<file path="config.mk">
export PLATFORM = asap7
export DESIGN_NAME = mem_unit
export DESIGN_NICKNAME = d
export VERILOG_FILES = /design/src/rtl/mem_unit.sv
export SDC_FILE = /design/constraint.sdc
export NUM_CORES = 1
export LEC_CHECK = 0
export ABC_AREA = 1
export BUFFER_PORTS_ARGS = -buffer_cell BUFx2_ASAP7_75t_R
export CORE_ASPECT_RATIO = 0.8
export CORE_MARGIN = 1.2
export CORE_UTILIZATION = 30
export CORNER = TC
export CTS_BUF_LIST = BUFx8_ASAP7_75t_R
export CTS_CLUSTER_DIAMETER = 30
export DETAILED_ROUTE_END_ITERATION = 10
export GPL_TIMING_DRIVEN = 1
export MAX_ROUTING_LAYER = M5
export PLACE_DENSITY_LB_ADDON = 0.08
export SYNTH_ARGS = -nofsm -noshare
export SYNTH_HDL_FRONTEND = slang
export SYNTH_SLANG_ARGS = --single-unit
</file>
<file path="constraint.sdc">
# times in ps, capacitances in fF
create_clock -name clk -period 790 [get_ports clk]
set_clock_uncertainty 10 [all_clocks]
set_input_delay 79 -clock clk [delete_from_list [all_inputs] [get_ports clk]]
set_output_delay 79 -clock clk [all_outputs]
set_load 0.5 [all_outputs]
</file>
<file path="src/rtl/mem_unit.sv">
// mem_unit: memory stage between EX and WB.
// Stores go to a synchronous BRAM in the accept cycle and retire the following
// cycle. Loads stall upstream for one cycle (LOAD_WAIT) while the BRAM read
// completes, then retire with the selected byte/half/word. Any other instruction
// passes straight through to WB one cycle after it is accepted.
//
// Ports:
//   clk, rst            clock, asynchronous active-low reset
//   valid_i .. ram_*    instruction fields from EX; ram_w_data_i and bram_dout
//                       carry address byte 0 in [31:24]; mask bit 3 = byte 0
//   stall_o             upstream holds its instruction while high
//   bram_*              BRAM port (1-cycle synchronous read latency)
//   wb_*                registered writeback outputs
//   misalign_o          only with MEM_MISALIGN_TRAP_EN: pulses with wb_valid for
//                       a load/store whose byte mask is 0000
//
// Build option: define MEM_MISALIGN_TRAP_EN to add the misalignment trap.

module mem_unit #(
    parameter int unsigned MEM_ADDR_WIDTH = 10
) (
    input  logic                      clk,
    input  logic                      rst,
    input  logic                      valid_i,
    input  logic [6:0]                opcode_i,
    input  logic                      rd_we_i,
    input  logic [4:0]                rd_addr_i,
    input  logic [31:0]               rd_data_i,
    input  logic                      ram_we_i,
    input  logic                      ram_re_i,
    input  logic [MEM_ADDR_WIDTH-1:0] ram_wr_addr_i,
    input  logic [31:0]               ram_w_data_i,
    input  logic [3:0]                ram_wr_mask_i,
    input  logic                      ram_r_sign_ext_i,
    output logic                      stall_o,
`ifdef MEM_MISALIGN_TRAP_EN
    output logic                      misalign_o,
`endif
    output logic                      bram_en,
    output logic [3:0]                bram_we,
    output logic [MEM_ADDR_WIDTH-1:0] bram_addr,
    output logic [31:0]               bram_din,
    input  logic [31:0]               bram_dout,
    output logic                      wb_valid,
    output logic [6:0]                wb_opcode,
    output logic                      wb_rd_we,
    output logic [4:0]                wb_rd_addr,
    output logic [31:0]               wb_rd_data
);

    localparam int unsigned DATA_W = 32;
    localparam int unsigned HALF_W = 16;
    localparam int unsigned BYTE_W = 8;

    typedef enum logic [0:0] {
        S_IDLE      = 1'b0,
        S_LOAD_WAIT = 1'b1
    } state_t;

    state_t              state_q, state_d;
    logic                wb_valid_q, wb_valid_d;
    logic [6:0]          wb_opcode_q, wb_opcode_d;
    logic                wb_rd_we_q, wb_rd_we_d;
    logic [4:0]          wb_rd_addr_q, wb_rd_addr_d;
    logic [DATA_W-1:0]   wb_rd_data_q, wb_rd_data_d;
    logic [3:0]          ld_mask_q, ld_mask_d;
    logic                ld_sext_q, ld_sext_d;
    logic                ld_rd_we_q, ld_rd_we_d;
    logic [4:0]          ld_rd_addr_q, ld_rd_addr_d;
    logic [6:0]          ld_opcode_q, ld_opcode_d;
`ifdef MEM_MISALIGN_TRAP_EN
    logic                misalign_q, misalign_d;
`endif

    logic accept_c;
    logic store_c;
    logic load_c;

    // Select the addressed lanes from a BRAM word and extend to 32 bits.
    function automatic logic [DATA_W-1:0] load_extract(
        input logic [DATA_W-1:0] dout,
        input logic [3:0]        mask,
        input logic              sext
    );
        logic [HALF_W-1:0] half_v;
        logic [BYTE_W-1:0] byte_v;
        logic              is_half;
        logic              is_byte;
        logic [DATA_W-1:0] res;
        half_v  = '0;
        byte_v  = '0;
        is_half = 1'b0;
        is_byte = 1'b0;
        res     = '0;
        case (mask)
            4'b1111: res = {dout[7:0], dout[15:8], dout[23:16], dout[31:24]};
            4'b1100: begin half_v = {dout[23:16], dout[31:24]}; is_half = 1'b1; end
            4'b0011: begin half_v = {dout[7:0], dout[15:8]};    is_half = 1'b1; end
            4'b1000: begin byte_v = dout[31:24]; is_byte = 1'b1; end
            4'b0100: begin byte_v = dout[23:16]; is_byte = 1'b1; end
            4'b0010: begin byte_v = dout[15:8];  is_byte = 1'b1; end
            4'b0001: begin byte_v = dout[7:0];   is_byte = 1'b1; end
            default: res = '0;
        endcase
        if (is_half) begin
            res = {{HALF_W{sext & half_v[HALF_W-1]}}, half_v};
        end else if (is_byte) begin
            res = {{(DATA_W-BYTE_W){sext & byte_v[BYTE_W-1]}}, byte_v};
        end
        return res;
    endfunction

    // Acceptance decode; a simultaneous read+write request is a store.
    always_comb begin
        accept_c = (state_q == S_IDLE) && valid_i;
        store_c  = accept_c && ram_we_i;
        load_c   = accept_c && ram_re_i && !ram_we_i;
    end

    // BRAM port is driven in the accept cycle only.
    always_comb begin
        bram_en   = 1'b0;
        bram_we   = 4'b0000;
        bram_addr = ram_wr_addr_i;
        bram_din  = ram_w_data_i;
`ifdef MEM_MISALIGN_TRAP_EN
        if (store_c && (ram_wr_mask_i != 4'b0000)) begin
            bram_en = 1'b1;
            bram_we = ram_wr_mask_i;
        end
`else
        if (store_c) begin
            bram_en = 1'b1;
            bram_we = ram_wr_mask_i;
        end
`endif
        if (load_c) begin
            bram_en = 1'b1;
        end
    end

    // Next-state and writeback computation.
    always_comb begin
        state_d      = state_q;
        wb_valid_d   = 1'b0;
        wb_opcode_d  = wb_opcode_q;
        wb_rd_we_d   = wb_rd_we_q;
        wb_rd_addr_d = wb_rd_addr_q;
        wb_rd_data_d = wb_rd_data_q;
        ld_mask_d    = ld_mask_q;
        ld_sext_d    = ld_sext_q;
        ld_rd_we_d   = ld_rd_we_q;
        ld_rd_addr_d = ld_rd_addr_q;
        ld_opcode_d  = ld_opcode_q;
`ifdef MEM_MISALIGN_TRAP_EN
        misalign_d   = 1'b0;
`endif
        case (state_q)
            S_IDLE: begin
                if (load_c) begin
                    state_d      = S_LOAD_WAIT;
                    ld_mask_d    = ram_wr_mask_i;
                    ld_sext_d    = ram_r_sign_ext_i;
                    ld_rd_we_d   = rd_we_i;
                    ld_rd_addr_d = rd_addr_i;
                    ld_opcode_d  = opcode_i;
                end else if (store_c) begin
                    wb_valid_d   = 1'b1;
                    wb_opcode_d  = opcode_i;
                    wb_rd_we_d   = 1'b0;
                    wb_rd_addr_d = rd_addr_i;
                    wb_rd_data_d = '0;
`ifdef MEM_MISALIGN_TRAP_EN
                    misalign_d   = (ram_wr_mask_i == 4'b0000);
`endif
                end else if (accept_c) begin
                    wb_valid_d   = 1'b1;
                    wb_opcode_d  = opcode_i;
                    wb_rd_we_d   = rd_we_i;
                    wb_rd_addr_d = rd_addr_i;
                    wb_rd_data_d = rd_data_i;
                end
            end
            S_LOAD_WAIT: begin
                // bram_dout now holds the word addressed in the accept cycle.
                state_d      = S_IDLE;
                wb_valid_d   = 1'b1;
                wb_opcode_d  = ld_opcode_q;
                wb_rd_addr_d = ld_rd_addr_q;
                wb_rd_data_d = load_extract(bram_dout, ld_mask_q, ld_sext_q);
`ifdef MEM_MISALIGN_TRAP_EN
                wb_rd_we_d   = ld_rd_we_q && (ld_mask_q != 4'b0000);
                misalign_d   = (ld_mask_q == 4'b0000);
`else
                wb_rd_we_d   = ld_rd_we_q;
`endif
            end
            default: state_d = S_IDLE;
        endcase
    end

    // State and output registers.
    always_ff @(posedge clk or negedge rst) begin
        if (!rst) begin
            state_q      <= S_IDLE;
            wb_valid_q   <= 1'b0;
            wb_opcode_q  <= '0;
            wb_rd_we_q   <= 1'b0;
            wb_rd_addr_q <= '0;
            wb_rd_data_q <= '0;
            ld_mask_q    <= '0;
            ld_sext_q    <= 1'b0;
            ld_rd_we_q   <= 1'b0;
            ld_rd_addr_q <= '0;
            ld_opcode_q  <= '0;
`ifdef MEM_MISALIGN_TRAP_EN
            misalign_q   <= 1'b0;
`endif
        end else begin
            state_q      <= state_d;
            wb_valid_q   <= wb_valid_d;
            wb_opcode_q  <= wb_opcode_d;
            wb_rd_we_q   <= wb_rd_we_d;
            wb_rd_addr_q <= wb_rd_addr_d;
            wb_rd_data_q <= wb_rd_data_d;
            ld_mask_q    <= ld_mask_d;
            ld_sext_q    <= ld_sext_d;
            ld_rd_we_q   <= ld_rd_we_d;
            ld_rd_addr_q <= ld_rd_addr_d;
            ld_opcode_q  <= ld_opcode_d;
`ifdef MEM_MISALIGN_TRAP_EN
            misalign_q   <= misalign_d;
`endif
        end
    end

    // Stall is a pure state decode so no input reaches it combinationally.
    assign stall_o    = (state_q == S_LOAD_WAIT);
    assign wb_valid   = wb_valid_q;
    assign wb_opcode  = wb_opcode_q;
    assign wb_rd_we   = wb_rd_we_q;
    assign wb_rd_addr = wb_rd_addr_q;
    assign wb_rd_data = wb_rd_data_q;
`ifdef MEM_MISALIGN_TRAP_EN
    assign misalign_o = misalign_q;
`endif

endmodule
</file>
==> Flow_metrics.wiki, run 1 <==
{| class="wikitable"
! Metric !! Value
|-
| Outcome || finished clean
|-
| Setup slack of the most critical reg-to-reg path || 178 ps
|-
| Setup CP Type || reg2reg
|-
| Power density relative to cell area || 3620 mW/mm²
|-
| Reg-to-reg endpoint || wb_rd_data[17]
|-
| Largest family of logic cells by synthesized area || compound AO/OA/AOI/OAI gates
|-
| Sequential power share || 0.385
|-
| Critical path capture point type || register
|-
| Number of antenna diodes || 0
|-
| Post-layout utilization of the core || 0.361
|-
| Initial core utilization || 0.310
|-
| Violation count after the first detailed-routing iteration || 98
|-
| Worst Min Path Start || ram_r_sign_ext_i
|-
| Most area-hungry cell type in the Yosys netlist || DFFASRHQNx1_ASAP7_75t_R
|-
| Count of warnings emitted by yosys || 1
|-
| Share of the synthesized area in the top cell type || 0.355
|-
| Clock root buffer || BUFx8_ASAP7_75t_R
|-
| Number of core rows || 49
|-
| Logic gate share of total power || 0.328
|-
| Clock Path Buffers || 2
|-
| Wire length of the first global-routing pass || 2730 µm
|-
| Leakage power || between 50 and 60 nW
|-
| Path category of the worst min-delay check || in2reg
|-
| Final TNS setup || 0 ps
|-
| CP max-delay cell || DFFASRHQNx1_ASAP7_75t_R
|-
| Hold_buf cts || 0
|-
| Number of endpoints with negative hold slack in the final report || 0
|-
| Worst rel slew slack || 0.212
|-
| Number of gates resized after cts || 0
|-
| Relative area change from synthesis to final layout || 16.7%
|-
| Post-CTS setup-driven buffer insertion count || 0
|-
| Routability-driven placement congestion ratio || ~0.58
|-
| Top fanout value on the critical path || 47
|-
| Vias per cell || approximately 6.5
|-
| Post-synthesis simple-gate area fraction || 0.229
|-
| Detailed-placement wirelength estimate || 1360 µm
|-
| Worst hold path cell count || 2
|-
| Largest net degree at the start of global routing || 66
|-
| Number of max-slew violations in the final report || 0
|-
| Sum of overflow across all layers after global routing || 0
|-
| Largest cells by area after synthesis || DFFASRHQNx1_ASAP7_75t_R, OAI21x1_ASAP7_75t_R, NOR2x1_ASAP7_75t_R, BUFx2_ASAP7_75t_R, AOI211x1_ASAP7_75t_R
|-
| Terminating pin of the worst hold path || ld_sext_q
|-
| Cell area after placement || 78.9 µm²
|-
| Register bit total from synthesis || between 60 and 70
|-
| Number of top-level pins || 223
|-
| Post-route minimum period || 612 ps
|-
| Core box area || 224 µm²
|-
| Total of max-cap violations || 0
|-
| Peak Freq || about 1600 MHz
|-
| Via count of the first global-routing pass || 4906
|-
| Total Nets Final || between 800 and 900
|-
| Startpoint Class || register
|-
| Number of buffers and inverters on the critical path || 2
|-
| Total routing usage reported by global routing || 0.0906
|-
| Worst reg2reg path depth || 6
|-
| Deepest level of the CTS H-tree || 3
|-
| First element of the critical path || stall_o
|-
| Critical path, cell by cell || INVx3 -> OR2x2 -> NAND2x2 -> BUFx3 -> NOR2x1 -> AOI21x1
|-
| Complex-gate fraction of the synthesized area || 0.272
|-
| Total via count after detailed routing || between 5k and 6k
|-
| Final period utilization || 0.775
|-
| IO buf count || approximately 140
|-
| Total of endpoints with negative setup slack in the final report || 0
|-
| Sequential element share of the synthesized area || 0.355
|-
| WL/cell || approximately 2.3 µm
|-
| Share of power burned in the clock network || 0.287
|-
| Most used cells in the layout excluding fill and tap cells || BUFx2_ASAP7_75t_R, INVx1_ASAP7_75t_R, OAI21x1_ASAP7_75t_R
|-
| Clock latency on the worst-skew pair || 53 ps
|-
| WL final || 1780 µm
|-
| Clk slew on worst S/H paths || 15 ps
|-
| Syn avg cell area || around 0.13 µm²
|-
| Residual DRC count || 0
|-
| Worst-Margin Slew || 252 ps
|-
| Reg-to-reg startpoint || stall_o
|-
| Unique cell type count in the Yosys netlist || 29
|-
| Arrival @ worst endpoint || 636 ps
|-
| Net Sw Power || 0.000107 W
|-
| Die span in y || approximately 16 µm
|-
| Proportion of layout cells with a drive suffix above 1 || 0.289
|-
| Inserted Clock Buffers || 9
|-
| RSZ-0062 raised after global routing || false
|-
| Xor/xnor share of the synthesized area || 0
|-
| Final ANT Viol Nets || 0
|-
| Cell total after placement || 774
|-
| Adder-Cell Fraction of Synth Area || 0
|-
| CP required || roughly 810 ps
|-
| Instance count of the mapped netlist || 546
|-
| Peak ir drop on the vdd network || 0.966 mV
|-
| Most common cell after layout, fill and taps aside || BUFx2_ASAP7_75t_R
|-
| Combined area of all synthesized cells || 69.4 µm²
|-
| Chip width || 19.4 µm
|-
| Pre-Repair DR Iteration Count || 3
|-
| Post-route insts no fill || 790
|-
| Post-route cell area || 81.1 µm²
|-
| TritonCTS clock tree || done
|-
| Cell Int Power || 0.000187 W
|-
| Clock sink count || 65
|-
| Min Hold Slack || 37.2 ps
|-
| Switch share || 0.363
|-
| Family with the most delay on the worst path || buffers and inverters
|-
| Stage delay of the slowest cell on the critical path || around 160 ps
|-
| Overall die area || 311 µm²
|}
==> layout make-up <==
type	count	area, µm²
clock inverters	6	0.408
multi-input cells	329	34.8
tie cells	65	2.84
fillers	1187	143
well taps	98	2.86
repair buffers	142	10.4
clock buffers	10	1.75
flip-flops and latches	65	24.6
inverters	75	3.37
==> kinds of logic (layout without fill, tap and decap cells) <==
kind of cell / count (synthesis) / count (layout)
other: 1 / 65
flip-flops: 65 / 65
AND/OR/NAND/NOR: 171 / 171
AO/OA/AOI/OAI: 158 / 158
buffers and inverters: 151 / 233
==> how the worst max path moves through the flow <==
stage	to	cells past startpoint
after global placement	wb_rd_data[10]	6
final	wb_rd_data[17]	6
after global routing	wb_rd_data[31]	6
after CTS	wb_rd_data[13]	6
after floorplan	wb_rd_data[22]	8
after detailed placement	wb_rd_data[10]	6
==> cell usage after synthesis (all sizes together) <==
| library cell | count |
|---|---|
| AND2 | 30 |
| AND3 | 30 |
| AO21 | 32 |
| AOI21 | 28 |
| AOI211 | 19 |
| BUF | 76 |
| DFFASRHQN | 65 |
| INV | 75 |
| NAND2 | 40 |
| NOR2 | 60 |
| NOR3 | 6 |
| OA211 | 1 |
| OAI21 | 69 |
| OAI22 | 9 |
| OR2 | 1 |
| OR3 | 4 |
| TIEHI | 1 |
==> stage by stage <==
stage	total power, W	worst slack (ps)
6_report	0.000294	178
3_5_place_dp	0.000212	177
5_1_grt	0.000307	155
3_3_place_gp	0.000211	188
4_1_cts	0.000298	183
2_1_floorplan	0.000189	510
==> power groups by stage <==
stage / Combinational [W] / Clock [W] / Sequential [W]
after global routing: 0.000103 / 0.0000901 / 0.000114
after floorplan: 0.0000790 / 0 / 0.000110
after global placement: 0.0000962 / 0 / 0.000115
after CTS: 0.0000975 / 0.0000868 / 0.000113
after detailed placement: 0.0000971 / 0 / 0.000115
final: 0.0000963 / 0.0000843 / 0.000113
==> sequential cells by signal (all words and copies together), names as in the netlist <==
signal / count
ld_rd_addr_q: 5
wb_rd_data: 32
stall_o: 1
ld_rd_we_q: 1
wb_opcode: 7
wb_rd_addr: 5
wb_valid: 1
ld_opcode_q: 7
ld_sext_q: 1
wb_rd_we: 1
ld_mask_q: 4
==> metal layers <==
metal	vias to the layer above	GRT usage	routed length [µm]
M2	2767	0.178	841
M1	1933	-	-
M5	0	0.0268	107
M6	0	-	0
M3	259	0.112	696
M7	-	-	0
M4	151	0.0280	134
Power figures use the tool's default switching activity.
==> run 2, diff against run 1 <==
Settings changed: ABC_AREA 1 to 0.
Clock period 790 ps to 575 ps, I/O delays scaled along.
==> run 2 against run 1 <==
Net effect: global-route usage increased by 1.1 points; core utilization increased by 1.3 points; total power increased by 33%; clock-buffer cell count unchanged; largest power group unchanged; largest cell class unchanged; critical endpoint is now wb_rd_data[7]; final cell count decreased by 14%; critical path type unchanged; combinational power increased by 31%.
==> Flow_metrics.wiki, run 2 <==
{| class="wikitable"
! Metric !! Value
|-
| Fraction of registers with async set or reset after synthesis || 1.00
|-
| Core box area || between 150 and 200 µm²
|-
| Clock sink count || 65
|-
| Reg-to-reg endpoint || wb_rd_data[7]
|-
| Vias per cell || slightly above 7
|-
| Relative area change from synthesis to final layout || 21.0%
|-
| Chip width || 18.3 µm
|-
| Number of endpoints with negative hold slack in the final report || 0
|-
| Cell total after placement || around 670
|-
| Leakage power || approximately 47 nW
|-
| Largest register FFs || 32
|-
| Peak ir drop on the vdd network || approximately 1.4 mV
|-
| Min Hold Slack || 15.2 ps
|-
| Combined area of all synthesized cells || 61.0 µm²
|-
| Inserted Clock Buffers || 9
|-
| Die span in y || 15.2 µm
|-
| Most instantiated flip-flop cell in the synthesis netlist || DFFASRHQNx1_ASAP7_75t_R
|-
| Number of max-slew violations in the final report || 0
|-
| Setup slack of the most critical reg-to-reg path || 216 ps
|-
| Worst rel slew slack || 0.189
|-
| Leading cell types by count after synthesis || DFFASRHQNx1_ASAP7_75t_R, BUFx2_ASAP7_75t_R, INVx1_ASAP7_75t_R, AOI21x1_ASAP7_75t_R, AOI22x1_ASAP7_75t_R
|-
| Setup WS pre-CTS || 176 ps
|-
| Clk slew on worst S/H paths || 16 ps
|-
| Post-CTS setup-driven buffer insertion count || 0
|-
| Clock Path Buffers || 2
|-
| WL/cell || 2.64 µm
|-
| IO buf count || 138
|-
| Worst reg2reg path depth || 5
|-
| Arrival @ worst endpoint || about 400 ps
|-
| Post-route insts no fill || 682
|-
| Worst Min Path Start || ram_r_sign_ext_i
|-
| Count of warnings emitted by yosys || 1
|-
| Most used cells in the layout excluding fill and tap cells || BUFx2_ASAP7_75t_R, DFFASRHQNx1_ASAP7_75t_R, TIEHIx1_ASAP7_75t_R
|-
| RSZ-0062 raised after global routing || false
|-
| Number of antenna diodes || 0
|-
| Setup CP Type || reg2reg
|-
| Share of the synthesized area in the top cell type || 0.404
|-
| Syn avg cell area || 0.139 µm²
|-
| Instance count of the mapped netlist || 438
|-
| Most common cell after layout, fill and taps aside || BUFx2_ASAP7_75t_R
|-
| Power density relative to cell area || 5280 mW/mm²
|-
| Proportion of layout cells with a drive suffix above 1 || 0.364
|-
| Total via count after detailed routing || 4942
|-
| TritonCTS clock tree || done
|-
| Unique cell type count in the Yosys netlist || 30
|-
| Clock latency on the worst-skew pair || ~54 ps
|-
| WL final || about 1800 µm
|-
| Post-route cell area || 73.8 µm²
|-
| Deepest level of the CTS H-tree || 3
|-
| Most repeated cell in the gate-level netlist after synthesis || DFFASRHQNx1_ASAP7_75t_R
|-
| Residual DRC count || 0
|-
| Total routing usage reported by global routing || 0.101
|-
| Reg-to-reg startpoint || stall_o
|-
| Startpoint Class || register
|-
| Most area-hungry cell type in the Yosys netlist || DFFASRHQNx1_ASAP7_75t_R
|-
| Terminating pin of the worst hold path || ld_sext_q
|-
| Largest cells by area after synthesis || DFFASRHQNx1_ASAP7_75t_R, BUFx2_ASAP7_75t_R, AOI21x1_ASAP7_75t_R, AOI22x1_ASAP7_75t_R, OA21x2_ASAP7_75t_R
|-
| Pre-Repair DR Iteration Count || 4
|-
| Final ANT Viol Nets || 0
|-
| Hold_buf cts || 0
|-
| Path category of the worst min-delay check || in2reg
|-
| Sequential element share of the synthesized area || 0.404
|-
| Total of endpoints with negative setup slack in the final report || 0
|-
| Number of top-level pins || 223
|-
| Number of core rows || 46
|-
| Detailed-placement wirelength estimate || between 1000 and 1500 µm
|-
| Largest net degree at the start of global routing || 66
|-
| Top fanout value on the critical path || 65
|-
| Post-route minimum period || 359 ps
|-
| Final period utilization || 0.624
|-
| Worst hold path cell count || 2
|-
| Peak Freq || roughly 2800 MHz
|-
| Overall die area || 278 µm²
|-
| Worst-Margin Slew || approximately 260 ps
|-
| Clock root buffer || BUFx8_ASAP7_75t_R
|-
| Cell area after placement || a little over 70 µm²
|-
| Initial core utilization || 0.309
|-
| Number of gates resized after cts || 0
|-
| Final TNS setup || 0 ps
|-
| Sum of overflow across all layers after global routing || 0
|-
| Wire length of the first global-routing pass || between 2000 and 3000 µm
|-
| Outcome || finished clean
|-
| Final Worst Setup Slack || 216 ps
|-
| Routability-driven placement congestion ratio || 0.584
|-
| Number of fillers in the final layout || about 1.0k
|-
| Via count of the first global-routing pass || 4557
|-
| CP required || 613 ps
|-
| Register bit total from synthesis || 65
|-
| Violation count after the first detailed-routing iteration || 102
|-
| Total Nets Final || 714
|-
| Critical path capture point type || register
|-
| Total of max-cap violations || 0
|}
[run 2: worst max-delay path, stage by stage, from the launching register on]
cell and delay (ps):
DFFASRHQNx1_ASAP7_75t_R 62, BUFx6f_ASAP7_75t_R 52, AND2x4_ASAP7_75t_R 48, INVx2_ASAP7_75t_R 58, OA211x2_ASAP7_75t_R 68, AO32x1_ASAP7_75t_R 31
[run 2: layout make-up]
class | count | area [µm²] | area share
Multi-Input combinational cell | 246 | 28.5 | 0.386
Sequential cell | 65 | 24.6 | 0.334
Timing Repair Buffer | 143 | 10.6 | 0.143
Tie cell | 65 | 2.84 | 0.0385
Tap cell | 92 | 2.68 | 0.0363
Inverter | 55 | 2.42 | 0.0328
Clock buffer | 10 | 1.75 | 0.0237
Clock inverter | 6 | 0.408 | 0.00553
[run 2: logic make-up (layout without fill, tap and decap cells)]
group | after synthesis | count (layout) | synth area share
compound gates | 187 | 187 | 0.377
buf+inv | 126 | 214 | 0.128
flops | 65 | 65 | 0.404
simple gates | 59 | 59 | 0.0901
other cells | 1 | 65 | 0.000717
[run 2: routing by layer]
layer	track usage	wire, µm	vias to the layer above
M6	-	0	0
M2	0.189	767	2713
M1	-	-	1739
M7	-	0	-
M3	0.133	748	326
M5	0.0355	130	0
M4	0.0281	156	164
[run 2: worst max path at each step]
stage,startpoint,slack [ps],cells past startpoint,endpoint
3_3_place_gp,ram_re_i,175,8,wb_rd_data[7]
2_1_floorplan,stall_o,293,4,bram_en
4_1_cts,stall_o,213,6,wb_rd_data[9]
5_1_grt,stall_o,200,5,wb_rd_data[7]
3_5_place_dp,ram_re_i,176,8,wb_opcode[3]
6_report,stall_o,216,5,wb_rd_data[7]
[run 2: metrics by stage]
step	total power (W)	util
after floorplan	0.000239	-
after global placement	0.000276	0.363
after detailed placement	0.000277	0.363
after CTS	0.000394	0.374
after global routing	0.000407	0.374
final	0.000390	0.374
[run 2: where the power goes]
| group | total [W] | internal [W] | switching [W] | leakage, nW |
|---|---|---|---|---|
| clock network | 0.000116 | 0.0000623 | 0.0000540 | 2.80 |
| logic | 0.000126 | 0.0000594 | 0.0000667 | 33.6 |
| registers | 0.000147 | 0.000133 | 0.0000144 | 11.0 |
| total | 0.000390 | 0.000254 | 0.000135 | 47.3 |
==> run 3, diff against run 2 <==
Clock period 575 ps to 360 ps, I/O delays scaled along.
==> run 3 against run 2 <==
Net effect: combinational power is 71% higher; wire length is 0.11% lower; worst setup slack got worse by 180 ps; via count grew 4.0%; sequential cell count is the same; register-to-register slack lost 180 ps; non-clock buffer count is 61 higher; sequential power is 60% higher; design area up 6.0%; global-route usage is essentially flat; hold slack worse by 13 ps; critical endpoint is now wb_rd_data[18]; largest cell class unchanged.
==> Flow_metrics.wiki, run 3 (synthesis results as in run 2) <==
{| class="wikitable"
! Metric !! Value
|-
| Top fanout value on the critical path || 16
|-
| Number of top-level pins || roughly 220
|-
| Clock Path Buffers || 2
|-
| Most common cell after layout, fill and taps aside || BUFx2_ASAP7_75t_R
|-
| Largest register FFs || 32
|-
| Number of gates resized after cts || 0
|-
| Stage delay of the slowest cell on the critical path || 79 ps
|-
| Worst-Margin Slew || 143 ps
|-
| Die span in y || 15.2 µm
|-
| Final ANT Viol Nets || 0
|-
| Clock sink count || 65
|-
| Pre-Repair DR Iteration Count || 4
|-
| Clk slew on worst S/H paths || 16 ps
|-
| WL/cell || 2.42 µm
|-
| Deepest level of the CTS H-tree || 3
|-
| Post-CTS setup-driven buffer insertion count || 0
|-
| Final Worst Setup Slack || 40.9 ps
|-
| Path category of the worst min-delay check || in2reg
|-
| Core box area || 197 µm²
|-
| Total power || 0.000634 W
|-
| Final period utilization || 0.886
|-
| Hold_buf cts || 58
|-
| Critical path capture point type || register
|-
| Cell area after placement || 71.9 µm²
|-
| Sum of overflow across all layers after global routing || 0
|-
| Via count of the first global-routing pass || between 4k and 5k
|-
| Setup CP Type || reg2reg
|-
| Leakage power || 52.1 nW
|-
| Total of endpoints with negative setup slack in the final report || 0
|-
| Relative area change from synthesis to final layout || 28.3%
|-
| Worst rel slew slack || 0.553
|-
| Routability-driven placement congestion ratio || 0.604
|-
| Overall die area || 278 µm²
|-
| Setup WS pre-CTS || 51.8 ps
|-
| Violation count after the first detailed-routing iteration || between 60 and 70
|-
| WL final || 1800 µm
|-
| Detailed-placement wirelength estimate || 1350 µm
|-
| Total routing usage reported by global routing || 0.101
|-
| Number of fillers in the final layout || 1044
|-
| Chip width || 18.3 µm
|-
| Clock root buffer || BUFx8_ASAP7_75t_R
|-
| Number of core rows || 46
|-
| Wire length of the first global-routing pass || about 2700 µm
|-
| Peak Freq || 3130 MHz
|-
| Vias per cell || 6.92
|-
| Total Nets Final || 775
|-
| TritonCTS clock tree || done
|-
| Number of endpoints with negative hold slack in the final report || 0
|-
| Outcome || finished clean
|-
| CP max-delay cell || DFFASRHQNx1_ASAP7_75t_R
|-
| Initial core utilization || 0.309
|-
| Arrival @ worst endpoint || 345 ps
|-
| Power density relative to cell area || about 8000 mW/mm²
|-
| Most used cells in the layout excluding fill and tap cells || BUFx2_ASAP7_75t_R, DFFASRHQNx1_ASAP7_75t_R, TIEHIx1_ASAP7_75t_R
|-
| Clock latency on the worst-skew pair || 54 ps
|-
| RSZ-0062 raised after global routing || false
|-
| CP required || around 390 ps
|-
| Peak ir drop on the vdd network || 2.57 mV
|-
| Proportion of layout cells with a drive suffix above 1 || 0.425
|-
| Critical path, cell by cell || INVx1 -> AND3x1 -> OAI21x1 -> AO31x2 -> AOI22x1 -> BUFx2
|-
| Post-route minimum period || ~320 ps
|-
| Family with the most delay on the worst path || compound AO/OA/AOI/OAI gates
|-
| Number of max-slew violations in the final report || 0
|-
| Largest net degree at the start of global routing || 42
|-
| Number of antenna diodes || 0
|-
| Startpoint Class || register
|-
| IO buf count || roughly 140
|-
| Total of max-cap violations || 0
|-
| Number of buffers and inverters on the critical path || 2
|-
| Residual DRC count || 0
|-
| Inserted Clock Buffers || 9
|-
| Post-route cell area || just under 80 µm²
|-
| Final TNS setup || 0 ps
|-
| Total via count after detailed routing || slightly above 5k
|}
## run 3: cell count changes in the layout (fill, tap and decap cells not counted)
cell	previous run	this run
BUFx2_ASAP7_75t_R	138	196
INVx1_ASAP7_75t_R	55	54
BUFx8_ASAP7_75t_R	10	9
INVx4_ASAP7_75t_R	2	1
INVx5_ASAP7_75t_R	0	2
BUFx3_ASAP7_75t_R	4	7
INVx3_ASAP7_75t_R	1	2
## run 3: worst register-to-register path, stage delays in order (launching register included)
cell and delay [ps]:
DFFASRHQNx1_ASAP7_75t_R 79, INVx1_ASAP7_75t_R 41, AND3x1_ASAP7_75t_R 34, OAI21x1_ASAP7_75t_R 19, AO31x2_ASAP7_75t_R 55, AOI22x1_ASAP7_75t_R 40
BUFx2_ASAP7_75t_R 24
## run 3: area by class of cell
cell class / instances / area [µm²] / share of cell area
clock buffers: 9 / 1.57 / 0.0201
clock inverters: 7 / 0.554 / 0.00708
inverters: 55 / 2.42 / 0.0309
multi-input cells: 246 / 28.5 / 0.364
flip-flops and latches: 65 / 24.6 / 0.315
well taps: 92 / 2.68 / 0.0343
tie cells: 65 / 2.84 / 0.0363
repair buffers: 204 / 15.0 / 0.192
## run 3: path summary, 6_finish.rpt
path,slack [ps],end,cells after the start,start
max in group asynchronous,241,ld_rd_addr_q[1],3,rst
min in group asynchronous,5,wb_rd_data[16],2,rst
worst min-delay path,3,wb_rd_data[26],3,bram_dout[2]
worst max register to register,41,wb_rd_data[18],6,ld_mask_q[1]
worst min register to register,47,wb_rd_data[6],1,wb_rd_data[6]
worst max-delay path,41,wb_rd_data[18],6,ld_mask_q[1]
## run 3: routing by layer
layer  GRT usage  wire (µm)  vias up
M5        0.0301        119        0
M6             -          0        0
M3         0.132        743      331
M4        0.0328        183      165
M7             -          0        -
M2         0.190        755     2781
M1             -          -     1861
## run 3: stage by stage
step | hold WS, ps | util | instances
after floorplan | 4.84 | - | 502
after global placement | 47.3 | 0.365 | 669
after detailed placement | 47.5 | 0.365 | 669
after CTS | 0.234 | 0.397 | 743
after global routing | 0.515 | 0.397 | 743
final | 2.60 | 0.397 | 743
## run 3: power by group
| group | switching [W] | internal, W |
|---|---|---|
| clock network | 0.0000899 | 0.0000931 |
| logic | 0.000110 | 0.000106 |
| registers | 0.0000227 | 0.000212 |
| total | 0.000223 | 0.000411 |
